File: src/rtl/d7s_pkg.sv
// Shared definitions for the D7S display driver and its scan decoder:
// digit count, segment pattern constants, blank code, FSM state type and
// the packed pin bundle carried through the input synchronizer.
package d7s_pkg;

    localparam int unsigned NUM_DIGITS = 3;
    localparam int unsigned SEG_W      = 7;
    localparam int unsigned SEL_W      = NUM_DIGITS;
    localparam int unsigned BCD_W      = 4;
    localparam int unsigned DIG_W      = NUM_DIGITS * BCD_W;

    // Active-high segment patterns, bit6=a .. bit0=g
    localparam logic [SEG_W-1:0] SEG_0     = 7'h7E;
    localparam logic [SEG_W-1:0] SEG_1     = 7'h30;
    localparam logic [SEG_W-1:0] SEG_2     = 7'h6D;
    localparam logic [SEG_W-1:0] SEG_3     = 7'h79;
    localparam logic [SEG_W-1:0] SEG_4     = 7'h33;
    localparam logic [SEG_W-1:0] SEG_5     = 7'h5B;
    localparam logic [SEG_W-1:0] SEG_6     = 7'h5F;
    localparam logic [SEG_W-1:0] SEG_7     = 7'h70;
    localparam logic [SEG_W-1:0] SEG_8     = 7'h7F;
    localparam logic [SEG_W-1:0] SEG_9     = 7'h7B;
    localparam logic [SEG_W-1:0] SEG_BLANK = 7'h00;

    localparam logic [BCD_W-1:0] BCD_BLANK = 4'hF;

    typedef enum logic [1:0] {
        WAIT = 2'd0,
        EVAL = 2'd1,
        HOLD = 2'd2
    } d7s_state_e;

    // Sampled display pins: digit select above segments
    typedef struct packed {
        logic [SEL_W-1:0] sel;
        logic [SEG_W-1:0] seg;
    } d7s_pins_t;

endpackage

File: src/rtl/d7s_seg2bcd.sv
// Segment pattern to BCD decoder (combinational).
//   seg       : active-high segments {a,b,c,d,e,f,g}
//   bcd_c     : 0-9, or BCD_BLANK for an all-off or unknown pattern
//   invalid_c : pattern is neither a digit nor blank
module d7s_seg2bcd
    import d7s_pkg::*;
(
    input  logic [SEG_W-1:0] seg,
    output logic [BCD_W-1:0] bcd_c,
    output logic             invalid_c
);

    always_comb begin
        bcd_c     = BCD_BLANK;
        invalid_c = 1'b0;
        case (seg)
            SEG_0:     bcd_c = 4'd0;
            SEG_1:     bcd_c = 4'd1;
            SEG_2:     bcd_c = 4'd2;
            SEG_3:     bcd_c = 4'd3;
            SEG_4:     bcd_c = 4'd4;
            SEG_5:     bcd_c = 4'd5;
            SEG_6:     bcd_c = 4'd6;
            SEG_7:     bcd_c = 4'd7;
            SEG_8:     bcd_c = 4'd8;
            SEG_9:     bcd_c = 4'd9;
            SEG_BLANK: bcd_c = BCD_BLANK;
            default:   invalid_c = 1'b1;
        endcase
    end

endmodule

File: src/rtl/d7s_scan_decoder.sv
// Receive side of the multiplexed 7-segment display: synchronizes the segment
// and digit-select pins, waits for each dwell to be stable, then decodes the
// pattern back to BCD for the selected digit.
//   clk, rst_n   : clock, synchronous active-low reset
//   seg_in       : segments {a..g}, bit6=a
//   sel_in       : one-hot digit select, bit k = digit k
//   err_clr      : clears the sticky error flags
//   digits_o     : {dig2,dig1,dig0} BCD, 4'hF = blank
//   dig_valid_o  : digit k captured at least once
//   frame_o      : one-cycle pulse once every digit has been captured
//   bad_seg_o    : sticky, undecodable stable pattern seen
//   bad_sel_o    : sticky, multi-hot stable select seen
module d7s_scan_decoder
    import d7s_pkg::*;
#(
    parameter int unsigned STABLE_CYCLES = 16,
    parameter bit          SEG_ACT_LOW   = 1'b0,
    parameter bit          SEL_ACT_LOW   = 1'b0
)(
    input  logic             clk,
    input  logic             rst_n,
    input  logic [SEG_W-1:0] seg_in,
    input  logic [SEL_W-1:0] sel_in,
    input  logic             err_clr,
    output logic [DIG_W-1:0] digits_o,
    output logic [SEL_W-1:0] dig_valid_o,
    output logic             frame_o,
    output logic             bad_seg_o,
    output logic             bad_sel_o
);

    localparam int unsigned      CNT_W   = $clog2(STABLE_CYCLES + 1);
    localparam logic [CNT_W-1:0] CNT_MAX = CNT_W'(STABLE_CYCLES);

    d7s_pins_t        sync_meta;
    d7s_pins_t        sync_q;
    d7s_pins_t        prev_q;
    d7s_pins_t        cap_q;
    d7s_pins_t        pins_pol_c;
    logic [CNT_W-1:0] cnt;
    logic [CNT_W-1:0] cnt_nxt_c;
    logic             stb_c;
    d7s_state_e       state;
    logic [SEL_W-1:0] mask;
    logic [SEL_W-1:0] mask_set_c;
    logic             sel_onehot_c;
    logic             sel_multi_c;
    logic [BCD_W-1:0] bcd_c;
    logic             seg_invalid_c;
    logic [DIG_W-1:0] dig_wmask_c;
    logic             set_seg_c;
    logic             set_sel_c;

    // Polarity is normalised after the synchronizer
    always_comb begin
        pins_pol_c = sync_q;
        if (SEG_ACT_LOW) pins_pol_c.seg = ~sync_q.seg;
        if (SEL_ACT_LOW) pins_pol_c.sel = ~sync_q.sel;
    end

    // Stability counter; stb fires only on the cycle the count reaches the limit
    always_comb begin
        cnt_nxt_c = cnt;
        if (sync_q != prev_q) begin
            cnt_nxt_c = '0;
        end else if (cnt < CNT_MAX) begin
            cnt_nxt_c = cnt + CNT_W'(1);
        end
        stb_c = (cnt_nxt_c == CNT_MAX) && (cnt != CNT_MAX);
    end

    d7s_seg2bcd u_seg2bcd (
        .seg       (cap_q.seg),
        .bcd_c     (bcd_c),
        .invalid_c (seg_invalid_c)
    );

    // Classification of the captured select and the resulting write masks
    always_comb begin
        sel_onehot_c = (cap_q.sel != '0) && ((cap_q.sel & (cap_q.sel - SEL_W'(1))) == '0);
        sel_multi_c  = (cap_q.sel != '0) && !sel_onehot_c;
        mask_set_c   = mask | cap_q.sel;
        dig_wmask_c  = {{BCD_W{cap_q.sel[2]}}, {BCD_W{cap_q.sel[1]}}, {BCD_W{cap_q.sel[0]}}};
        set_seg_c    = (state == EVAL) && sel_onehot_c && seg_invalid_c;
        set_sel_c    = (state == EVAL) && sel_multi_c;
    end

    // Synchronizer, counter, capture FSM, mask/frame and sticky errors
    always_ff @(posedge clk) begin
        if (!rst_n) begin
            sync_meta   <= '0;
            sync_q      <= '0;
            prev_q      <= '0;
            cap_q       <= '0;
            cnt         <= '0;
            state       <= WAIT;
            mask        <= '0;
            digits_o    <= '1;
            dig_valid_o <= '0;
            frame_o     <= 1'b0;
            bad_seg_o   <= 1'b0;
            bad_sel_o   <= 1'b0;
        end else begin
            sync_meta <= d7s_pins_t'({sel_in, seg_in});
            sync_q    <= sync_meta;
            prev_q    <= sync_q;
            cnt       <= cnt_nxt_c;
            frame_o   <= 1'b0;
            // A new error in the same cycle as err_clr keeps its flag set
            bad_seg_o <= set_seg_c | (bad_seg_o & ~err_clr);
            bad_sel_o <= set_sel_c | (bad_sel_o & ~err_clr);

            case (state)
                WAIT: begin
                    if (stb_c) begin
                        cap_q <= pins_pol_c;
                        state <= EVAL;
                    end
                end
                EVAL: begin
                    if (sel_onehot_c) begin
                        digits_o    <= (digits_o & ~dig_wmask_c) | ({NUM_DIGITS{bcd_c}} & dig_wmask_c);
                        dig_valid_o <= dig_valid_o | cap_q.sel;
                        if (mask_set_c == '1) begin
                            frame_o <= 1'b1;
                            mask    <= '0;
                        end else begin
                            mask <= mask_set_c;
                        end
                    end
                    state <= HOLD;
                end
                HOLD: begin
                    // One capture per dwell: re-arm only after the pins move
                    if (cnt == '0) state <= WAIT;
                end
                default: state <= WAIT;
            endcase
        end
    end

endmodule

File: config.mk
export PLATFORM = asap7
export DESIGN_NAME = d7s_scan_decoder
export DESIGN_NICKNAME = d
export VERILOG_FILES = /design/src/rtl/d7s_pkg.sv /design/src/rtl/d7s_seg2bcd.sv /design/src/rtl/d7s_scan_decoder.sv
export SDC_FILE = /design/constraint.sdc
export NUM_CORES = 1
export LEC_CHECK = 0
export BUFFER_PORTS_ARGS = -buffer_cell BUFx2_ASAP7_75t_R
export CORE_MARGIN = 2
export CORE_UTILIZATION = 55
export CORNER = TC
export CTS_BUF_LIST = BUFx4_ASAP7_75t_R BUFx8_ASAP7_75t_R
export CTS_CLUSTER_DIAMETER = 50
export DETAILED_ROUTE_END_ITERATION = 12
export PLACE_DENSITY_LB_ADDON = 0.12
export REMOVE_ABC_BUFFERS = 1
export SETUP_SLACK_MARGIN = 5.0
export SLEW_MARGIN = 20
export SYNTH_ARGS = -nofsm -noshare
export SYNTH_HDL_FRONTEND = slang
export SYNTH_SLANG_ARGS = --single-unit
File: constraint.sdc
# times in ps, capacitances in fF
create_clock -name clk -period 230 [get_ports clk]
set_input_delay 23 -clock clk [delete_from_list [all_inputs] [get_ports clk]]
set_output_delay 23 -clock clk [all_outputs]
set_load 3 [all_outputs]
==> reports/metrics.yaml, run 1 <==
status: "finished with violations"
failed_checks: "negative setup slack"
worst_pin_slew_ps: 65.4
yosysUniqueCellTypes: 31
crit_type: "flip-flop to flip-flop"
relSlewSlack_pct: 79.6
clock_sinks: 68
reg2reg_slack_ps: -23
worst_r2r_path_depth: 6
combinationalPowerShare_pct: 6.9
grt_max_degree: 26
wl_um: 654
path_max_fanout: 7
cpPeakStageDelay_ps: 60
finalSetupTns_ps: -307
seqPwrFrac_pct: 58.6
first_pass_iters: 4
cellPowerDensity_nw_per_um2: 12100
gp_congestion: 0.569
cp-start-kind: "flip-flop"
fin_crit_sh_pct: 110
hold_violations: 0
skew_ps: 3.67
p_sw_share_pct: 24.8
dp.final_hpwl_um: 497
clock.fmax_mhz: 3950
fp-row-count: 30
dpl_cell_area_um2: 46.8
cap_violations: 0
hold_path_class: "input port to flip-flop"
slew_viol_final: 0
r2r-start: "pins_pol_c[2]$_SDFF_PN0_"
grt_overflow: 0
crit_end: "cap_q[5]$_SDFFE_PN0P_"
grt_pass1_wl_um: 1100
grt_pass1_vias: 2567
synthFlopType: "DFFHQNx1"
p_switching_uw: 151
via_count: 2670
num-nets-final: 392
final_cell_area_um2: 50.2
setup_viol: 19
area_growth_pct: 25.6
synth_warnings: 1
drt-wirelength-per-cell_um: 1.47
synthCells: 284
critPathSlowestCell: "DFFHQNx1"
ir_drop_uv: 3550
synth_top_cell_area_share_pct: 49.6
crit_chain: "XOR2x2 > OR4x1 > OR3x1 > BUFx3 > OA211x2 > AO21x2"
clk_latency_ps: 62
io_pins: 31
syn_area_um2: 40.0
cts_buffers: 9
grt_usage_pct: 5.44
min_period_ps: 253
setup_slack_ps: -23.0
clock_path_buffers: 2
rsz0062_at_grt: "true"
cts_htree_levels: 3
ys_top_cells_by_area: "DFFHQNx1 50%, NOR2x1 4.8%, INVx1 4.3%"
die_w_um: 12.5
timing.rr.end: "cap_q[5]$_SDFFE_PN0P_"
antenna_cells: 0
drive_gt1_share_pct: 47.9
p_leak_uw: 0.0513
initial_core_util_pct: 58.6
synthArstFlopShare_pct: 0
dieHeight_um: 12.5
cts.reportedPaths.clkPinSlew_ps: 24
route.detailed.drc: 0
fillCellCount: 347
avgSynthCellArea_um2: 0.141
yosysTopAreaCell: "DFFHQNx1"
end_kind: "flip-flop"
core_region_area_um2: 68.2
die_area_um2: 157
portBuffers: 30
worst-endpoint-required_ps: 288
root_buffer: "BUFx4"
ys_seq_area_share_pct: 49.6
drtIter0Drc: 107
cts_tree: "built"
cp.arrival_ps: 311
p_int_uw: 458
cp-startpoint: "pins_pol_c[2]$_SDFF_PN0_"
antenna_left: 0
pwr-share-clk_pct: 34.5
viasPerCell: 6.01
synth-seq-cells: 68
## registers in the layout, indices dropped and copies added, names as in the netlist
register and count:
frame_o 1, state 2, pins_pol_c 10, cap_q 10
digits_o 12, prev_q 10, bad_sel_o 1, sync_meta 10
cnt 5, dig_valid_o 3, mask 3, bad_seg_o 1
## cells in the final DEF (no fill, tap or decap), drive strengths merged, types with 3 or more instances in the layout
cell type,n
INV,46
OA211,11
DFFHQN,68
NAND2,9
XOR2,9
AND5,3
OA21,12
AND2,19
OR3,14
AOI21,9
OR5,3
AND3,11
BUF,103
OAI21,3
AND4,5
NOR2,23
AO21,12
OR4,9
XNOR2,5
## worst max-delay path: cells and delay by family, from the launching register on
kind                   cells  cell delay [ps]
AND/OR/NAND/NOR            2               73
flip-flops                 1               60
AO/OA/AOI/OAI              2               58
XOR/XNOR                   1               32
buffers and inverters      1               27
## power by group through the flow
stage | registers (uW) | clock network [uW] | logic [uW]
after global routing | 357 | 224 | 43.8
after floorplan | 372 | 0 | 20.8
final | 357 | 210 | 41.9
after CTS | 357 | 213 | 41.8
after detailed placement | 371 | 0 | 35.8
after global placement | 371 | 0 | 35.4
## cell families after synthesis
logic type      after synthesis  synth area share [%]
compound gates               54                  15.5
buf+inv                      49                  6.35
xor+xnor                     14                  5.65
flops                        68                  49.6
simple gates                 99                  22.9
## cell type report
type	instances	area [um2]	share of cell area, %
Sequential cell	68	19.8	39.5
Inverter	39	1.71	3.40
Tap cell	60	1.75	3.48
Multi-Input combinational cell	167	17.7	35.3
Clock buffer	9	0.919	1.83
Timing Repair Buffer	94	7.77	15.5
Clock inverter	7	0.510	1.02
## synthesized netlist by cell type (all sizes together) (2+ instances only)
library cell / instances
AND2: 19
AND3: 11
AND4: 5
AND5: 3
AO21: 12
AO32: 2
AOI21: 9
BUF: 10
DFFHQN: 68
INV: 39
NAND2: 9
NOR2: 23
OA21: 12
OA211: 11
OA22: 2
OAI21: 3
OR2: 2
OR3: 14
OR4: 9
OR5: 3
XNOR2: 5
XOR2: 9
## timing repair
item                                    in CTS  in global routing
hold buffers                                21                  0
endpoints found under the setup margin      32                 30
gates resized for setup                      3                  1
pin swaps                                   27                 17
setup buffers                                3                  0
endpoints found under the hold margin       11                  0
## through the flow
| step | util, % | power, uW | hold slack, ps | cells | worst slack (ps) |
|---|---|---|---|---|---|
| after floorplan | - | 392 | 25.8 | 274 | -46.3 |
| after global placement | 68.6 | 406 | 45.6 | 404 | -18.6 |
| after detailed placement | 68.6 | 407 | 45.7 | 404 | -22.9 |
| after CTS | 73.5 | 612 | 2.93 | 444 | -24.5 |
| after global routing | 73.6 | 625 | 3.62 | 444 | -28.4 |
| final | 73.6 | 609 | 5.07 | 444 | -23.0 |
## how the worst min path moves through the flow
stage / start / endpoint / slack [ps] / cells after the start
2_1_floorplan: rst_n / mask[1]$_SDFFE_PN0P_ / 26 / 2
3_5_place_dp: seg_in[4] / sync_meta[4]$_SDFF_PN0_ / 46 / 2
6_report: rst_n / dig_valid_o[2]$_SDFFE_PN0P_ / 5 / 2
3_3_place_gp: seg_in[5] / sync_meta[5]$_SDFF_PN0_ / 46 / 2
5_1_grt: rst_n / dig_valid_o[2]$_SDFFE_PN0P_ / 4 / 2
4_1_cts: rst_n / dig_valid_o[2]$_SDFFE_PN0P_ / 3 / 2
## layer usage
| metal | vias up | track usage [%] | routed length [um] |
|---|---|---|---|
| M1 | 1142 | - | - |
| M3 | 96 | 11.1 | 321 |
| M7 | - | 0 | 0 |
| M6 | 0 | 0 | 0 |
| M2 | 1412 | 10.9 | 259 |
| M5 | 0 | 2.18 | 18 |
| M4 | 20 | 2.33 | 55 |
Note: power is estimated with default switching activity, not from simulation.
==> run 2: changes to the inputs <==
--- a/config.mk
+++ b/config.mk
@@ -7,7 +7,7 @@
 export LEC_CHECK = 0
 export BUFFER_PORTS_ARGS = -buffer_cell BUFx2_ASAP7_75t_R
 export CORE_MARGIN = 2
-export CORE_UTILIZATION = 55
+export CORE_UTILIZATION = 30
 export CORNER = TC
 export CTS_BUF_LIST = BUFx4_ASAP7_75t_R BUFx8_ASAP7_75t_R
 export CTS_CLUSTER_DIAMETER = 50
==> run 2 against run 1 <==
Against the previous run: the flow still finishes with violations (negative setup slack); die area increased by 54%; total power increased by 2.8%; critical path type unchanged; combinational power about the same; clock skew decreased by 0.32 ps.
==> reports/metrics.yaml, run 2 (synthesis results as in run 1) <==
cts.reportedPaths.clkPinSlew_ps: 21
cts_buffers: 9
cp-start-kind: "flip-flop"
route.detailed.drc: 0
dp.final_hpwl_um: 526
die_w_um: 15.5
hold_path_class: "input port to flip-flop"
area_growth_pct: 29.4
m4_length_um: 45
gp_congestion: 0.512
p_leak_uw: 0.0528
grt_pass1_wl_um: 1170
grt_usage_pct: 3.78
grt_max_degree: 30
fin_crit_sh_pct: 111
crit_type: "flip-flop to flip-flop"
viasPerCell: 5.48
grt_overflow: 0
m3_length_um: 319
wl_um: 712
dp.cells: 430
initial_core_util_pct: 30.8
drive_gt1_share_pct: 48.8
cap_violations: 0
worst-endpoint-required_ps: 288
core_region_area_um2: 130
antenna_left: 0
num-nets-final: 398
largest_reg_flops: 12
regMostFlops: "digits_o"
fin_cells: 473
fillCellCount: 620
cts_htree_levels: 3
end_kind: "flip-flop"
p_total_uw: 626
clk_latency_ps: 62
portBuffers: 30
via_count: 2591
relSlewSlack_pct: 79.5
failed_checks: "negative setup slack"
clock_path_buffers: 2
setup_slack_ps: -24.2
antenna_cells: 0
cellPowerDensity_nw_per_um2: 12100
area.sequential_um2: 19.8
skew_ps: 3.35
io_pins: 31
clock.fmax_mhz: 3930
cp.arrival_ps: 312
cts_tree: "built"
rsz0062_at_grt: "true"
setup_viol: 19
fp-row-count: 42
worst_pin_slew_ps: 65.7
drt-wirelength-per-cell_um: 1.51
wirelength_m2_um: 330
drtIter0Drc: 70
path_max_fanout: 4
clock_sinks: 68
die_area_um2: 242
ir_drop_uv: 2520
final_cell_mix: "68 x DFFHQNx1, 51 x BUFx2, 44 x BUFx3"
final_common_cell: "DFFHQNx1"
hold_violations: 0
grt_pass1_vias: 2566
dieHeight_um: 15.5
root_buffer: "BUFx4"
min_period_ps: 254
multiInputGateArea_um2: 17.9
slew_viol_final: 0
status: "finished with violations"
first_pass_iters: 2
-- run 2: final cells by class --
type,count,share of cell area (%)
Clock buffer,13,2.71
Clock inverter,2,0.254
Inverter,39,3.30
Multi-Input combinational cell,167,34.6
Sequential cell,68,38.3
Tap cell,84,4.74
Timing Repair Buffer,100,16.0
-- run 2: report_power, final --
group / switching (uW) / internal (uW)
Clock: 117 / 110
Sequential: 3.39 / 354
Combinational: 18.5 / 23.5
Total: 138 / 487
-- run 2: worst max-delay path: stages, from the launching register on --
cell      delay (ps)
DFFHQNx1          58
XOR2x2            29
OR4x1             39
OR3x1             38
BUFx3             27
OA211x2           32
AO21x2            26
-- run 2: metrics by stage --
step           worst slack [ps]  TNS (ps)  hold slack, ps  utilization, %  area [um2]
2_1_floorplan             -46.3      -647            25.8               -        39.1
3_3_place_gp              -22.9      -447            45.6            36.8        47.7
3_5_place_dp              -24.7      -454            45.7            36.8        47.7
4_1_cts                   -26.5      -378            1.81            39.5        51.3
5_1_grt                   -31.0      -487           0.830            39.8        51.7
6_report                  -24.2      -333            2.94            39.8        51.7
-- run 2: path summary, 6_finish.rpt --
check | startpoint | to | slack [ps] | cells past startpoint
setup reg to reg | pins_pol_c[0]$_SDFF_PN0_ | cap_q[7]$_SDFFE_PN0P_ | -24 | 6
hold / removal | rst_n | dig_valid_o[1]$_SDFFE_PN0P_ | 3 | 2
hold reg to reg | sync_meta[4]$_SDFF_PN0_ | pins_pol_c[4]$_SDFF_PN0_ | 47 | 1
setup / recovery | pins_pol_c[0]$_SDFF_PN0_ | cap_q[7]$_SDFFE_PN0P_ | -24 | 6
-- run 2: layer usage --
metal  global-route usage [%]  part of all wire [%]  up-vias
M6                          0                     0        0
M4                       1.89                   6.3       18
M1                          -                     -     1154
M2                       8.24                    46     1347
M5                       1.55                   2.2        0
M3                       6.88                    45       72
M7                          0                     0        -
-- run 2: what timing repair did --
action / 4_1_cts / 5_1_grt
pin swaps: 22 / 16
resized for setup: 3 / 1
hold buffers: 21 / 0
setup buffers: 4 / 3
endpoints found under the hold margin: 11 / 0
cloned: 0 / 0
setup endpoints to repair: 32 / 29
==> run 3: changes to the inputs <==
--- a/config.mk
+++ b/config.mk
@@ -18,4 +18,6 @@
 export SLEW_MARGIN = 20
 export SYNTH_ARGS = -nofsm -noshare
 export SYNTH_HDL_FRONTEND = slang
+export SYNTH_HIERARCHICAL = 1
+export SYNTH_MINIMUM_KEEP_SIZE = 0
 export SYNTH_SLANG_ARGS = --single-unit
==> run 3 against run 2 <==
Against the previous run: the flow still finishes with violations (negative setup slack); first-iteration DRC count is 44% lower; maximum frequency is 16% lower; total power is 0.92% lower; register-to-register slack worse by 49 ps; sequential share of layout area is 2.8 points lower; final area is 7.8% higher; clock power is 6% lower; combinational power is 19% higher; non-clock buffer count is 26 higher; critical endpoint is now digits_o[4]$_SDFFE_PN1P_; largest power group unchanged; highest routed layer unchanged.
==> reports/metrics.yaml, run 3 <==
setup_viol: 30
worst-endpoint-required_ps: 289
dp.cells: 458
reg2reg_slack_ps: -74
fillCellCount: 693
dieHeight_um: 15.8
fp-row-count: 43
yosysUniqueCellTypes: 33
root_buffer: "BUFx4"
skew_ps: 3.78
multiInputGateArea_um2: 18.9
synth_warnings: 33
core_region_area_um2: 136
yosysTopAreaCell: "DFFHQNx1"
yosys.area_share.simple_pct: 25.3
antenna_cells: 0
grt_overflow: 0
ys_seq_area_share_pct: 47.6
end_kind: "flip-flop"
ys_top_cells_by_area: "DFFHQNx1 48%, NOR2x1 4.8%, INVx1 4.5%"
rsz0062_at_grt: "true"
crit_type: "flip-flop to flip-flop"
die_w_um: 15.8
synth_fa_ha_area_share_pct: 0
final_common_cell: "DFFHQNx1"
synth_common_cells: "68 x DFFHQNx1, 43 x INVx1, 23 x NOR2x1"
fin_util_pct: 41.0
grt_pass1_wl_um: 1200
portBuffers: 30
cp-start-kind: "flip-flop"
status: "finished with violations"
worst_pin_slew_ps: 60.5
dp.final_hpwl_um: 524
largest_reg_flops: 12
die_area_um2: 249
io_pins: 31
ir_drop_uv: 3640
route.detailed.drc: 0
viasPerCell: 5.26
hold_violations: 0
gp_congestion: 0.521
area.sequential_um2: 19.8
clk_latency_ps: 63
first_pass_iters: 4
cp.arrival_ps: 362
cts_htree_levels: 3
fin_crit_sh_pct: 132
synth_top_cell_area_share_pct: 47.6
syn_area_um2: 41.6
synth-seq-cells: 68
p_leak_uw: 0.0613
final_cell_mix: "68 x DFFHQNx1, 58 x BUFx3, 54 x BUFx2"
cap_violations: 0
via_count: 2734
initial_core_util_pct: 30.6
synth_comb_area_leader: "simple AND/OR/NAND/NOR gates"
hold_path_class: "input port to flip-flop"
grt_max_degree: 27
synthArstFlopShare_pct: 0
cts_buffers: 9
failed_checks: "negative setup slack"
area_growth_pct: 33.9
path_max_fanout: 6
num-nets-final: 443
synthFlopType: "DFFHQNx1"
wl_um: 742
cellPowerDensity_nw_per_um2: 11100
synth.most_common_cell: "DFFHQNx1"
cts.reportedPaths.clkPinSlew_ps: 23
cts_tree: "built"
synthCells: 306
relSlewSlack_pct: 81.1
drtIter0Drc: 39
setup_slack_ps: -73.6
drive_gt1_share_pct: 52.1
fin_cells: 520
min_period_ps: 304
avgSynthCellArea_um2: 0.136
grt_pass1_vias: 2598
clock.fmax_mhz: 3290
drt-wirelength-per-cell_um: 1.43
slew_viol_final: 0
clock_path_buffers: 2
clock_sinks: 68
antenna_left: 0
regMostFlops: "digits_o"
synthXorXnorAreaFrac_pct: 5.01
synth-compound-area-share_pct: 14.7
grt_usage_pct: 3.78
run 3: report_power, final:
| group | total [uW] | switching (uW) | internal (uW) |
|---|---|---|---|
| clock | 214 | 132 | 82.0 |
| combinational | 49.8 | 21.4 | 28.3 |
| sequential | 356 | 3.24 | 353 |
| total | 620 | 157 | 463 |
run 3: worst paths after layout:
check / start / to / depth (start not counted)
setup / recovery: cap_q[4]$_SDFFE_PN0P_ / digits_o[4]$_SDFFE_PN1P_ / 8
hold / removal: rst_n / pins_pol_c[0]$_SDFF_PN0_ / 4
setup reg to reg: cap_q[4]$_SDFFE_PN0P_ / digits_o[4]$_SDFFE_PN1P_ / 8
hold reg to reg: sync_meta[2]$_SDFF_PN0_ / pins_pol_c[2]$_SDFF_PN0_ / 1
run 3: stage by stage:
stage	setup WS (ps)	power (uW)	instance area, um2	setup TNS (ps)	hold WS (ps)
after floorplan	-87.6	394	40.4	-1505	24.9
final	-73.6	620	55.8	-1195	7.26
after global routing	-78.9	638	55.8	-1430	3.78
after CTS	-71.5	622	54.1	-1151	0.476
after global placement	-74.6	409	49.8	-1185	45.7
after detailed placement	-77.9	409	49.8	-1227	45.7
run 3: logic make-up after synthesis:
| logic type | Yosys count |
|---|---|
| compound gates | 57 |
| xor+xnor | 13 |
| buf+inv | 56 |
| flops | 68 |
| simple gates | 112 |
run 3: cell type report:
class | count | area share [%]
clock buffers | 9 | 1.65
clock inverters | 6 | 0.889
inverters | 43 | 3.63
multi-input cells | 182 | 33.9
flip-flops and latches | 68 | 35.6
well taps | 86 | 4.50
repair buffers | 126 | 19.8
run 3: repair_timing:
action | CTS | global route
setup buffers | 9 | 10
gates cloned | 1 | 3
gates resized for setup | 10 | 17
hold endpoints to repair | 15 | 1
setup endpoints to repair | 30 | 34
pin swaps | 22 | 20
hold buffers | 23 | 1
run 3: worst max-delay path, stage by stage, from the launching register on:
cell and delay (ps):
DFFHQNx1 55, INVx2 23, NAND2x2 12, OR5x1 50, OA211x2 38, OA211x2 39, OR3x2 38, OR2x2 24
AO21x1 20
run 3: per-layer routing:
| metal | global-route usage (%) | wire [um] | up-vias |
|---|---|---|---|
| M4 | 2.35 | 52 | 12 |
| M2 | 8.14 | 330 | 1408 |
| M5 | 0.984 | 10 | 0 |
| M7 | 0 | 0 | - |
| M6 | 0 | 0 | 0 |
| M3 | 7.09 | 348 | 77 |
| M1 | - | - | 1237 |
